<file path="src/rtl/serial_adder.sv">
// Bit-serial add/subtract: one full-adder cell plus a carry flop, LSB first.
// Optional SERIAL_ADDER_ACC_EN adds an acc input that feeds the sum back as A.
module serial_adder #(
  parameter int WIDTH = 8
) (
  input  logic             clk,
  input  logic             rst_n,
  input  logic             start,
  input  logic [WIDTH-1:0] a,
  input  logic [WIDTH-1:0] b,
  input  logic             cin,
  input  logic             sub,
`ifdef SERIAL_ADDER_ACC_EN
  input  logic             acc,
`endif
  output logic             busy,
  output logic             done,
  output logic [WIDTH-1:0] sum,
  output logic             cout,
  output logic             overflow
);

  localparam int CW = (WIDTH > 1) ? $clog2(WIDTH) : 1;

  typedef enum logic [1:0] {
    IDLE = 2'd0,
    RUN  = 2'd1,
    DONE = 2'd2
  } state_e;

  state_e           state_q, state_d;
  logic [WIDTH-1:0] a_q, b_q, res_q;
  logic [WIDTH-1:0] sum_q;
  logic [CW-1:0]    cnt_q;
  logic             carry_q;
  logic             cout_q, ovf_q;

  logic             accept;
  logic             last;
  logic             s_bit, c_bit;
  logic [WIDTH-1:0] res_sh;
  logic [WIDTH-1:0] a_src;

  assign accept = start && (state_q != RUN);
  assign last   = (cnt_q == CW'(WIDTH - 1));

`ifdef SERIAL_ADDER_ACC_EN
  assign a_src = acc ? sum_q : a;
`else
  assign a_src = a;
`endif

  // The single full-adder cell
  assign s_bit = a_q[0] ^ b_q[0] ^ carry_q;
  assign c_bit = (a_q[0] & b_q[0]) |
                 (a_q[0] & carry_q) |
                 (b_q[0] & carry_q);

  always_comb begin
    res_sh           = res_q >> 1;
    res_sh[WIDTH-1]  = s_bit;
  end

  always_ff @(posedge clk or negedge rst_n) begin
    if (!rst_n) begin
      state_q <= IDLE;
    end else begin
      state_q <= state_d;
    end
  end

  always_comb begin
    state_d = state_q;
    unique case (state_q)
      IDLE: if (start) state_d = RUN;
      RUN:  if (last)  state_d = DONE;
      DONE: state_d = start ? RUN : IDLE;
      default: state_d = IDLE;
    endcase
  end

  always_comb begin
    busy = (state_q == RUN);
    done = (state_q == DONE);
  end

  always_ff @(posedge clk or negedge rst_n) begin
    if (!rst_n) begin
      a_q     <= '0;
      b_q     <= '0;
      res_q   <= '0;
      cnt_q   <= '0;
      carry_q <= 1'b0;
    end else if (accept) begin
      a_q     <= a_src;
      b_q     <= sub ? ~b : b;
      res_q   <= '0;
      cnt_q   <= '0;
      carry_q <= sub ? 1'b1 : cin;
    end else if (state_q == RUN) begin
      a_q     <= a_q >> 1;
      b_q     <= b_q >> 1;
      res_q   <= res_sh;
      cnt_q   <= cnt_q + CW'(1);
      carry_q <= c_bit;
    end
  end

  // Results only move on the final RUN edge; held otherwise
  always_ff @(posedge clk or negedge rst_n) begin
    if (!rst_n) begin
      sum_q  <= '0;
      cout_q <= 1'b0;
      ovf_q  <= 1'b0;
    end else if (state_q == RUN && last) begin
      sum_q  <= res_sh;
      cout_q <= c_bit;
      ovf_q  <= carry_q ^ c_bit;
    end
  end

  assign sum      = sum_q;
  assign cout     = cout_q;
  assign overflow = ovf_q;

endmodule

</file>
<file path="config.mk">
export PLATFORM = asap7
export DESIGN_NAME = serial_adder
export DESIGN_NICKNAME = d
export VERILOG_FILES = /design/src/rtl/serial_adder.sv
export SDC_FILE = /design/constraint.sdc
export NUM_CORES = 1
export LEC_CHECK = 0
export BUFFER_PORTS_ARGS = -buffer_cell BUFx2_ASAP7_75t_R
export CAP_MARGIN = 5
export CORE_ASPECT_RATIO = 0.6
export CORE_UTILIZATION = 30
export CORNER = BC
export CTS_CLUSTER_DIAMETER = 5
export DETAILED_ROUTE_END_ITERATION = 8
export SYNTH_ARGS = -nofsm -noshare
export SYNTH_HDL_FRONTEND = slang
export SYNTH_SLANG_ARGS = --single-unit
</file>
<file path="constraint.sdc">
# times in ps, capacitances in fF
create_clock -name clk -period 220 [get_ports clk]
set_input_delay 11 -clock clk [delete_from_list [all_inputs] [get_ports clk]]
set_output_delay 11 -clock clk [all_outputs]
set_load 0.5 [all_outputs]
</file>
==> impl_metrics.yaml, run 1 <==
setup_path:
  r2r_start: "state_q[0]"
  reg2reg_depth: 4
  critPathKind: "flip-flop to output port"
  crit_path_end_kind: "output port"
  cp.required_ps: 209
  worst-r2r-setup-slack_ps: 26
  rr_endpoint: "a_q[4]"
  worstPathArrival_ps: 190
  start_kind: "flip-flop"
  critPathMaxFanout: 13
hold_path:
  min_path_type: "primary input to flip-flop"
  hold_depth: 4
  hold_start: "b[2]"
  holdPathEnd: "b_q[2]"
global_route:
  overflow: 0
  grt_pass1_vias: 1907
  grt_pass1_wl_microns: 955
  grtUsageTotal: 0.05062
  grt_max_degree: 40
run:
  cap_viol_max_count: 0
sta:
  drv_slew: 0
  fin_tns_setup_ps: 0
  max_clock_freq_mhz: 4985
  hold_viol_final: 0
  period_minus_slack_ps: 200.6
  clock_skew_ps: 2.181
  worstMarginPinSlew_ps: 130.0
  finalCritPeriodShare: 0.9119
  max_slew_margin: 0.5937
  rsz0062_at_grt: "false"
  finalSetupViolCount: 0
clocking:
  cts.repair.resized: 0
  cts_tree: "done"
  clk_pin_slew_worst_paths_ps: 17
  insertion_delay_ps: 42
  cts_buffers: 5
  cts_buffer_depth: 2
  cts.htree.levels: 2
  cts_sinks: 39
  clock-root-buffer: "BUFx4"
detailed_routing:
  ant_nets: 0
  via_per_inst: 6.224
  via_count: 2060
  drc_errors: 0
  drtIter0Drc: 65
  drtPass1Iterations: 4
  drt-total-wl_microns: 574
  routedWlPerCell_microns: 1.734
layout:
  nFillCells: 492
  post_route_cells_drive_above_1_share: 0.3564
  synthToLayoutAreaGrowth_pct: 20.81
  layout.nets: 297
  stdcell_count: 331
  diodes: 0
yosys:
  avgSynthCellArea_sq_um: 0.1553
  yosysWarnings: 1
  synth.cell_area_sq_um: 30.90
  yosysMostFrequentCell: "DFFASRHQNx1"
  ys_ff_latch: 39
  yosysTopAreaCellShare: 0.4785
  syn_inst: 199
  synth_common_cells: "DFFASRHQNx1 (39), INVx1 (26), BUFx2 (12)"
  yosys.area.top_type: "DFFASRHQNx1"
  ys.flop_type: "DFFASRHQNx1"
  synth_area_leaders: "DFFASRHQNx1 (48%), INVx1 (3.7%), XNOR2x2 (3.6%)"
  async_reset_ff_frac: 1.000
  synth_cell_types: 33
  yosysSeqAreaShare: 0.4785
placement:
  place_inst: 313
  portBuffers: 32
  gp_congestion: 0.5279
  hpwl_microns: 384.3
floorplan:
  die_area_sq_um: 148.9
  coreArea_sq_um: 98.79
  ios: 33
  die_w_microns: 15.10
  die_y_microns: 9.861
  row_count: 28
  initial_core_util: 0.3127
power_and_ir_drop:
  power_uw: 1346
  leakagePower_uw: 0.01654
  power_density_nw_per_um2: 36060
  irDropWorstVdd_mv: 5.900
outcome:
  status: "finished, final reports clean"
state kept, by name (all words and copies together) (netlist names):
name,cells
cout,1
b_q,8
res_q,7
sum,8
cnt_q,3
state_q,2
carry_q,1
a_q,8
overflow,1
worst max-delay path by stage:
stage,from,endpoint
after global placement,cnt_q[0],overflow
after floorplan,cnt_q[0],cout
after CTS,state_q[1],busy
final,state_q[1],busy
after detailed placement,cnt_q[0],overflow
after global routing,state_q[1],busy
metrics by stage:
step / instance area (sq um) / setup WS [ps] / util / hold WS (ps)
CTS: 37.32 / 16.92 / 0.3778 / 0.5561
detailed placement: 35.59 / 30.17 / 0.3602 / 32.90
global route: 37.32 / 7.971 / 0.3778 / 0.008757
global placement: 35.59 / 32.32 / 0.3602 / 32.60
finish: 37.32 / 19.39 / 0.3778 / 1.587
floorplan: 32.56 / 57.20 / - / -5.904
what timing repair did:
item | 4_1_cts | 5_1_grt
endpoints found under the setup margin | 1 | 0
hold buffers | 10 | 0
setup buffers | 0 | 0
endpoints found under the hold margin | 47 | 0
layout by cell type (no fill, tap or decap), drive strengths merged:
cell and instances:
AND4 9, TIEHI 39, FA 1, INV 28, NOR2 8, BUF 52, OAI22 7, OAI21 8
XOR2 2, AO221 7, DFFASRHQN 39, AND3 2, AND2 8, NOR3 1, OA21 10, AO21 9
OR4 2, OA31 1, OR2 7, NAND2 5, XNOR2 7, OA211 2, AOI21 8, OR3 3
AO22 8, AO31 2
kinds of logic (layout without fill, tap and decap cells):
family          Yosys count  in the layout  synth area share
compound gates           62             62            0.2487
xor+xnor                  9              9           0.04672
fa+ha+maj                 1              1          0.006607
buf+inv                  43             80           0.08211
flops                    39             39            0.4785
other cells               1             39          0.001416
simple gates             44             45            0.1359
worst max-delay path, cell delays in order, from the launching register on:
cell and delay, ps:
DFFASRHQNx1 74, NAND2x2 43, INVx1 13, BUFx2 16
layout make-up:
cell class | count | area, sq um | share of cell area
well taps | 56 | 1.633 | 0.04375
multi-input cells | 117 | 13.62 | 0.3648
repair buffers | 45 | 3.324 | 0.08906
tie cells | 39 | 1.706 | 0.04570
inverters | 28 | 1.341 | 0.03594
clock buffers | 7 | 0.9185 | 0.02461
flip-flops and latches | 39 | 14.78 | 0.3961
power by group:
group	switching, uW	leakage (uW)	internal (uW)
Clock	87.2	0.000761	105
Combinational	281	0.0113	301
Sequential	120	0.00448	451
routing by layer:
metal | global-route usage | routed length [microns] | vias to the layer above
M1 | - | - | 787
M2 | 0.1345 | 270 | 1155
M3 | 0.07924 | 231 | 103
M4 | 0.02551 | 61 | 15
M5 | 0.01123 | 10 | 0
M6 | 0 | 0 | 0
M7 | 0 | 0 | -
Note: power is estimated with default switching activity, not from simulation.
==> inputs of run 2 (changes only) <==
--- a/config.mk
+++ b/config.mk
@@ -8,6 +8,7 @@
 export BUFFER_PORTS_ARGS = -buffer_cell BUFx2_ASAP7_75t_R
 export CAP_MARGIN = 5
 export CORE_ASPECT_RATIO = 0.6
+export CORE_MARGIN = 1.2
 export CORE_UTILIZATION = 30
 export CORNER = BC
 export CTS_CLUSTER_DIAMETER = 5
==> impl_metrics.yaml, run 2 (synthesis gave the netlist of run 1 again) <==
setup_path:
  path_buf_inv: 3
  crit_path_end_kind: "output port"
  rr_endpoint: "overflow"
  cpLargestDelayFamily: "flip-flops"
  reg2reg_depth: 4
  r2r_start: "cnt_q[0]"
  cpMaxStageDelayCell: "DFFASRHQNx1"
  critPathKind: "flip-flop to output port"
  cp_cell_sequence: "INVx1 -> NAND2x2 -> INVx1 -> BUFx2"
  slowest_delay_ps: 57
  start_kind: "flip-flop"
  critPathMaxFanout: 22
  worstPathArrival_ps: 195
  worst-r2r-setup-slack_ps: 28
  path_common_cell: "INVx1"
  cp.required_ps: 209
placement:
  hpwl_microns: 391.3
  place_inst: 314
  place_area_sq_um: 35.68
  portBuffers: 32
  gp_congestion: 0.5096
clocking:
  postCtsSetupBuffers: 0
  cts.repair.resized: 0
  clock-root-buffer: "BUFx4"
  insertion_delay_ps: 42
  cts_buffer_depth: 2
  cts.htree.levels: 2
  hold_buffers: 12
  cts_buffers: 5
  cts_sinks: 39
  cts_tree: "done"
  clk_pin_slew_worst_paths_ps: 18
detailed_routing:
  wl_m2_microns: 282
  drt-total-wl_microns: 592
  drc_errors: 0
  via_count: 2106
  drtPass1Iterations: 4
  wl_m4_microns: 60
  ant_nets: 0
  drtIter0Drc: 51
  highest_layer: "M5"
  routedWlPerCell_microns: 1.767
  wl_m3_microns: 237
  via_per_inst: 6.287
layout:
  diodes: 0
  post_route_cells_drive_above_1_share: 0.3692
  stdcell_area_sq_um: 37.35
  nFillCells: 463
  layout.nets: 300
  final_common_cell: "BUFx2"
  final_cell_mix: "BUFx2 (46), DFFASRHQNx1 (39), TIEHIx1 (39)"
  stdcell_count: 335
  synthToLayoutAreaGrowth_pct: 20.91
sta:
  clock_skew_ps: 2.263
  hold_viol_final: 0
  finalSetupViolCount: 0
  drv_slew: 0
  max_slew_margin: 0.5920
  worstMarginPinSlew_ps: 130.6
  rsz0062_at_grt: "false"
  max_clock_freq_mhz: 4844
  fin_tns_setup_ps: 0
  period_minus_slack_ps: 206.5
  finalCritPeriodShare: 0.9384
floorplan:
  coreArea_sq_um: 98.39
  die_y_microns: 10.26
  die_w_microns: 15.50
  ios: 33
  die_area_sq_um: 159.1
  initial_core_util: 0.3140
  row_count: 28
power_and_ir_drop:
  irDropWorstVdd_mv: 7.496
  leakagePower_uw: 0.01643
  power_density_nw_per_um2: 35310
global_route:
  grtUsageTotal: 0.04688
  grt_max_degree: 40
  grt_pass1_vias: 1909
  grt_pass1_wl_microns: 969
  overflow: 0
hold_path:
  min_path_type: "primary input to asynchronous set/reset pin"
run:
  cap_viol_max_count: 0
outcome:
  status: "finished, final reports clean"
run 2: worst max path at each step:
stage | from | endpoint | slack, ps | cells after the start
2_1_floorplan | cnt_q[0] | cout | 57 | 5
3_3_place_gp | cnt_q[0] | cout | 33 | 4
3_5_place_dp | cnt_q[0] | cout | 30 | 4
4_1_cts | state_q[0] | busy | 11 | 4
5_1_grt | state_q[0] | busy | 1 | 4
6_report | state_q[0] | busy | 14 | 4
run 2: per-layer routing:
metal | vias to the layer above | GRT usage
M1 | 793 | -
M2 | 1192 | 0.1252
M3 | 109 | 0.07143
M4 | 12 | 0.02456
M5 | 0 | 0.01077
M6 | 0 | 0
M7 | - | 0
run 2: stage by stage:
| stage | hold slack [ps] | power [uW] | worst slack (ps) | utilization |
|---|---|---|---|---|
| final | 1.104 | 1319 | 13.55 | 0.3797 |
| after global routing | 0.006557 | 1377 | 1.277 | 0.3797 |
| after CTS | 0.007529 | 1325 | 11.45 | 0.3789 |
| after detailed placement | 32.77 | 1163 | 30.23 | 0.3626 |
| after global placement | 32.57 | 1159 | 32.52 | 0.3626 |
| after floorplan | -5.904 | 1061 | 57.20 | - |
run 2: final cells by class:
cell class / count / area (sq um) / share of cell area
tap: 56 / 1.633 / 0.04372
clock inverter: 2 / 0.1458 / 0.003903
multi-input combinational: 116 / 13.53 / 0.3622
timing repair buffer: 49 / 3.630 / 0.09719
inverter: 28 / 1.341 / 0.03591
clock buffer: 6 / 0.5832 / 0.01561
sequential: 39 / 14.78 / 0.3958
tie: 39 / 1.706 / 0.04567
run 2: worst register-to-register path, delay by kind of cell (launching register included):
kind                   cells  stage delay, ps
AND/OR/NAND/NOR            2              93
flip-flops                 1              58
AO/OA/AOI/OAI              1              17
buffers and inverters      1              13
run 2: power by group:
| group | internal [uW] | total [uW] | leakage [uW] | switching [uW] |
|---|---|---|---|---|
| clock network | 65.2 | 159 | 0.000522 | 94.2 |
| registers | 450 | 567 | 0.00448 | 117 |
| logic | 306 | 592 | 0.0114 | 287 |
==> inputs of run 3 (changes only) <==
--- a/config.mk
+++ b/config.mk
@@ -13,6 +13,7 @@
 export CORNER = BC
 export CTS_CLUSTER_DIAMETER = 5
 export DETAILED_ROUTE_END_ITERATION = 8
+export REMOVE_ABC_BUFFERS = 1
 export SYNTH_ARGS = -nofsm -noshare
 export SYNTH_HDL_FRONTEND = slang
 export SYNTH_SLANG_ARGS = --single-unit
==> impl_metrics.yaml, run 3 (synthesis gave the netlist of run 1 again) <==
outcome:
  status: "finished, final reports clean"
floorplan:
  die_area_sq_um: 159.1
  initial_core_util: 0.3140
  row_count: 28
  die_y_microns: 10.26
  ios: 33
  coreArea_sq_um: 98.39
  die_w_microns: 15.50
placement:
  pre_cts_ws_ps: 40.36
  hpwl_microns: 409.5
  gp_congestion: 0.4998
  place_area_sq_um: 35.85
  portBuffers: 32
sta:
  worstMarginPinSlew_ps: 129.7
  period_minus_slack_ps: 204.0
  drv_slew: 0
  fin_tns_setup_ps: 0
  max_clock_freq_mhz: 4902
  finalCritPeriodShare: 0.9273
  holdWs_ps: 1.665
  finalSetupViolCount: 0
  clock_skew_ps: 2.234
  max_slew_margin: 0.5947
  timing.final.ws_setup_ps: 15.99
  rsz0062_at_grt: "false"
  hold_viol_final: 0
detailed_routing:
  wl_m4_microns: 52
  drc_errors: 0
  highest_layer: "M5"
  ant_nets: 0
  via_per_inst: 5.994
  wl_m2_microns: 278
  via_count: 2014
  drt-total-wl_microns: 572
  wl_m3_microns: 229
  routedWlPerCell_microns: 1.702
  drtIter0Drc: 69
  drtPass1Iterations: 4
setup_path:
  critPathKind: "flip-flop to output port"
  cpLargestDelayFamily: "flip-flops"
  cpMaxStageDelayCell: "DFFASRHQNx1"
  critPathMaxFanout: 21
  r2r_start: "cnt_q[0]"
  cp.required_ps: 209
  reg2reg_depth: 4
  rr_endpoint: "sum[3]"
  crit_path_end_kind: "output port"
  path_common_cell: "INVx1"
  slowest_delay_ps: 56
  worstPathArrival_ps: 193
  worst-r2r-setup-slack_ps: 37
  start_kind: "flip-flop"
  critPathLaunch: "state_q[0]"
  cp_cell_sequence: "INVx1 -> NAND2x2 -> INVx1 -> BUFx2"
  path_buf_inv: 3
clocking:
  insertion_delay_ps: 42
  cts_buffer_depth: 2
  postCtsSetupBuffers: 0
  cts_sinks: 39
  clock-root-buffer: "BUFx4"
  cts.repair.resized: 0
  clk_pin_slew_worst_paths_ps: 17
  cts_buffers: 5
  cts_tree: "done"
  cts.htree.levels: 2
hold_path:
  hold_depth: 4
  holdPathEnd: "b_q[5]"
  min_path_type: "primary input to flip-flop"
  hold_start: "b[5]"
layout:
  post_route_cells_drive_above_1_share: 0.3714
  diodes: 0
  stdcell_area_sq_um: 37.72
  synthToLayoutAreaGrowth_pct: 22.09
  layout.nets: 301
  nFillCells: 502
  final_common_cell: "BUFx2"
  final_cell_mix: "BUFx2 (44), DFFASRHQNx1 (39), TIEHIx1 (39)"
  ff_latch_area_sq_um: 14.78
  multi_input_area_sq_um: 13.53
power_and_ir_drop:
  power_uw: 1356
  leakagePower_uw: 0.01696
  irDropWorstVdd_mv: 8.758
  power_density_nw_per_um2: 35940
global_route:
  grt_pass1_wl_microns: 935
  overflow: 0
  grtUsageTotal: 0.04559
  grt_pass1_vias: 1890
  grt_max_degree: 40
run:
  cap_viol_max_count: 0
==> run 3: cell types whose count changed in the layout (fill, tap and decap cells not counted) <==
cell,previous run,this run
BUFx2,46,44
BUFx12,0,1
BUFx8,0,1
BUFx3,4,6
INVx3,2,1
==> run 3: worst max-delay path by stage <==
stage                        end  cells past startpoint
after global routing        busy                      4
after CTS                   busy                      4
after detailed placement  sum[0]                      4
after floorplan           a_q[7]                      3
final                       busy                      4
after global placement    sum[2]                      4
==> run 3: where the power goes <==
group | switching [uW] | total (uW) | internal [uW]
clock | 90.9 | 199 | 108
sequential | 116 | 567 | 450
combinational | 284 | 590 | 306
total | 491 | 1360 | 864
==> run 3: final cells by class <==
cell class,count,share of cell area
Clock buffer,7,0.02435
Inverter,28,0.03556
Timing Repair Buffer,50,0.09896
Multi-Input combinational cell,116,0.3587
Clock inverter,1,0.001933
Tap cell,56,0.04329
Sequential cell,39,0.3920
Tie cell,39,0.04523
==> run 3: routing by layer <==
layer	vias up	GRT usage
M7	-	0
M6	0	0
M5	0	0.009228
M4	15	0.02335
M3	85	0.07238
M2	1119	0.1201
M1	795	-
==> run 3: stage by stage <==
| step | std cells | util |
|---|---|---|
| after floorplan | 222 | - |
| after global placement | 316 | 0.3644 |
| after detailed placement | 316 | 0.3644 |
| after CTS | 335 | 0.3826 |
| after global routing | 336 | 0.3834 |
| final | 336 | 0.3834 |
==> run 3: worst min-delay path, stage by stage <==
cell and delay [ps]:
BUFx2 10, XNOR2x2 15, AND2x2 14, OAI22x1 6
==> run 3: repair_timing <==
action / CTS / global route
endpoints found under the setup margin: 0 / 0
endpoints found under the hold margin: 51 / 1
hold buffers: 11 / 1
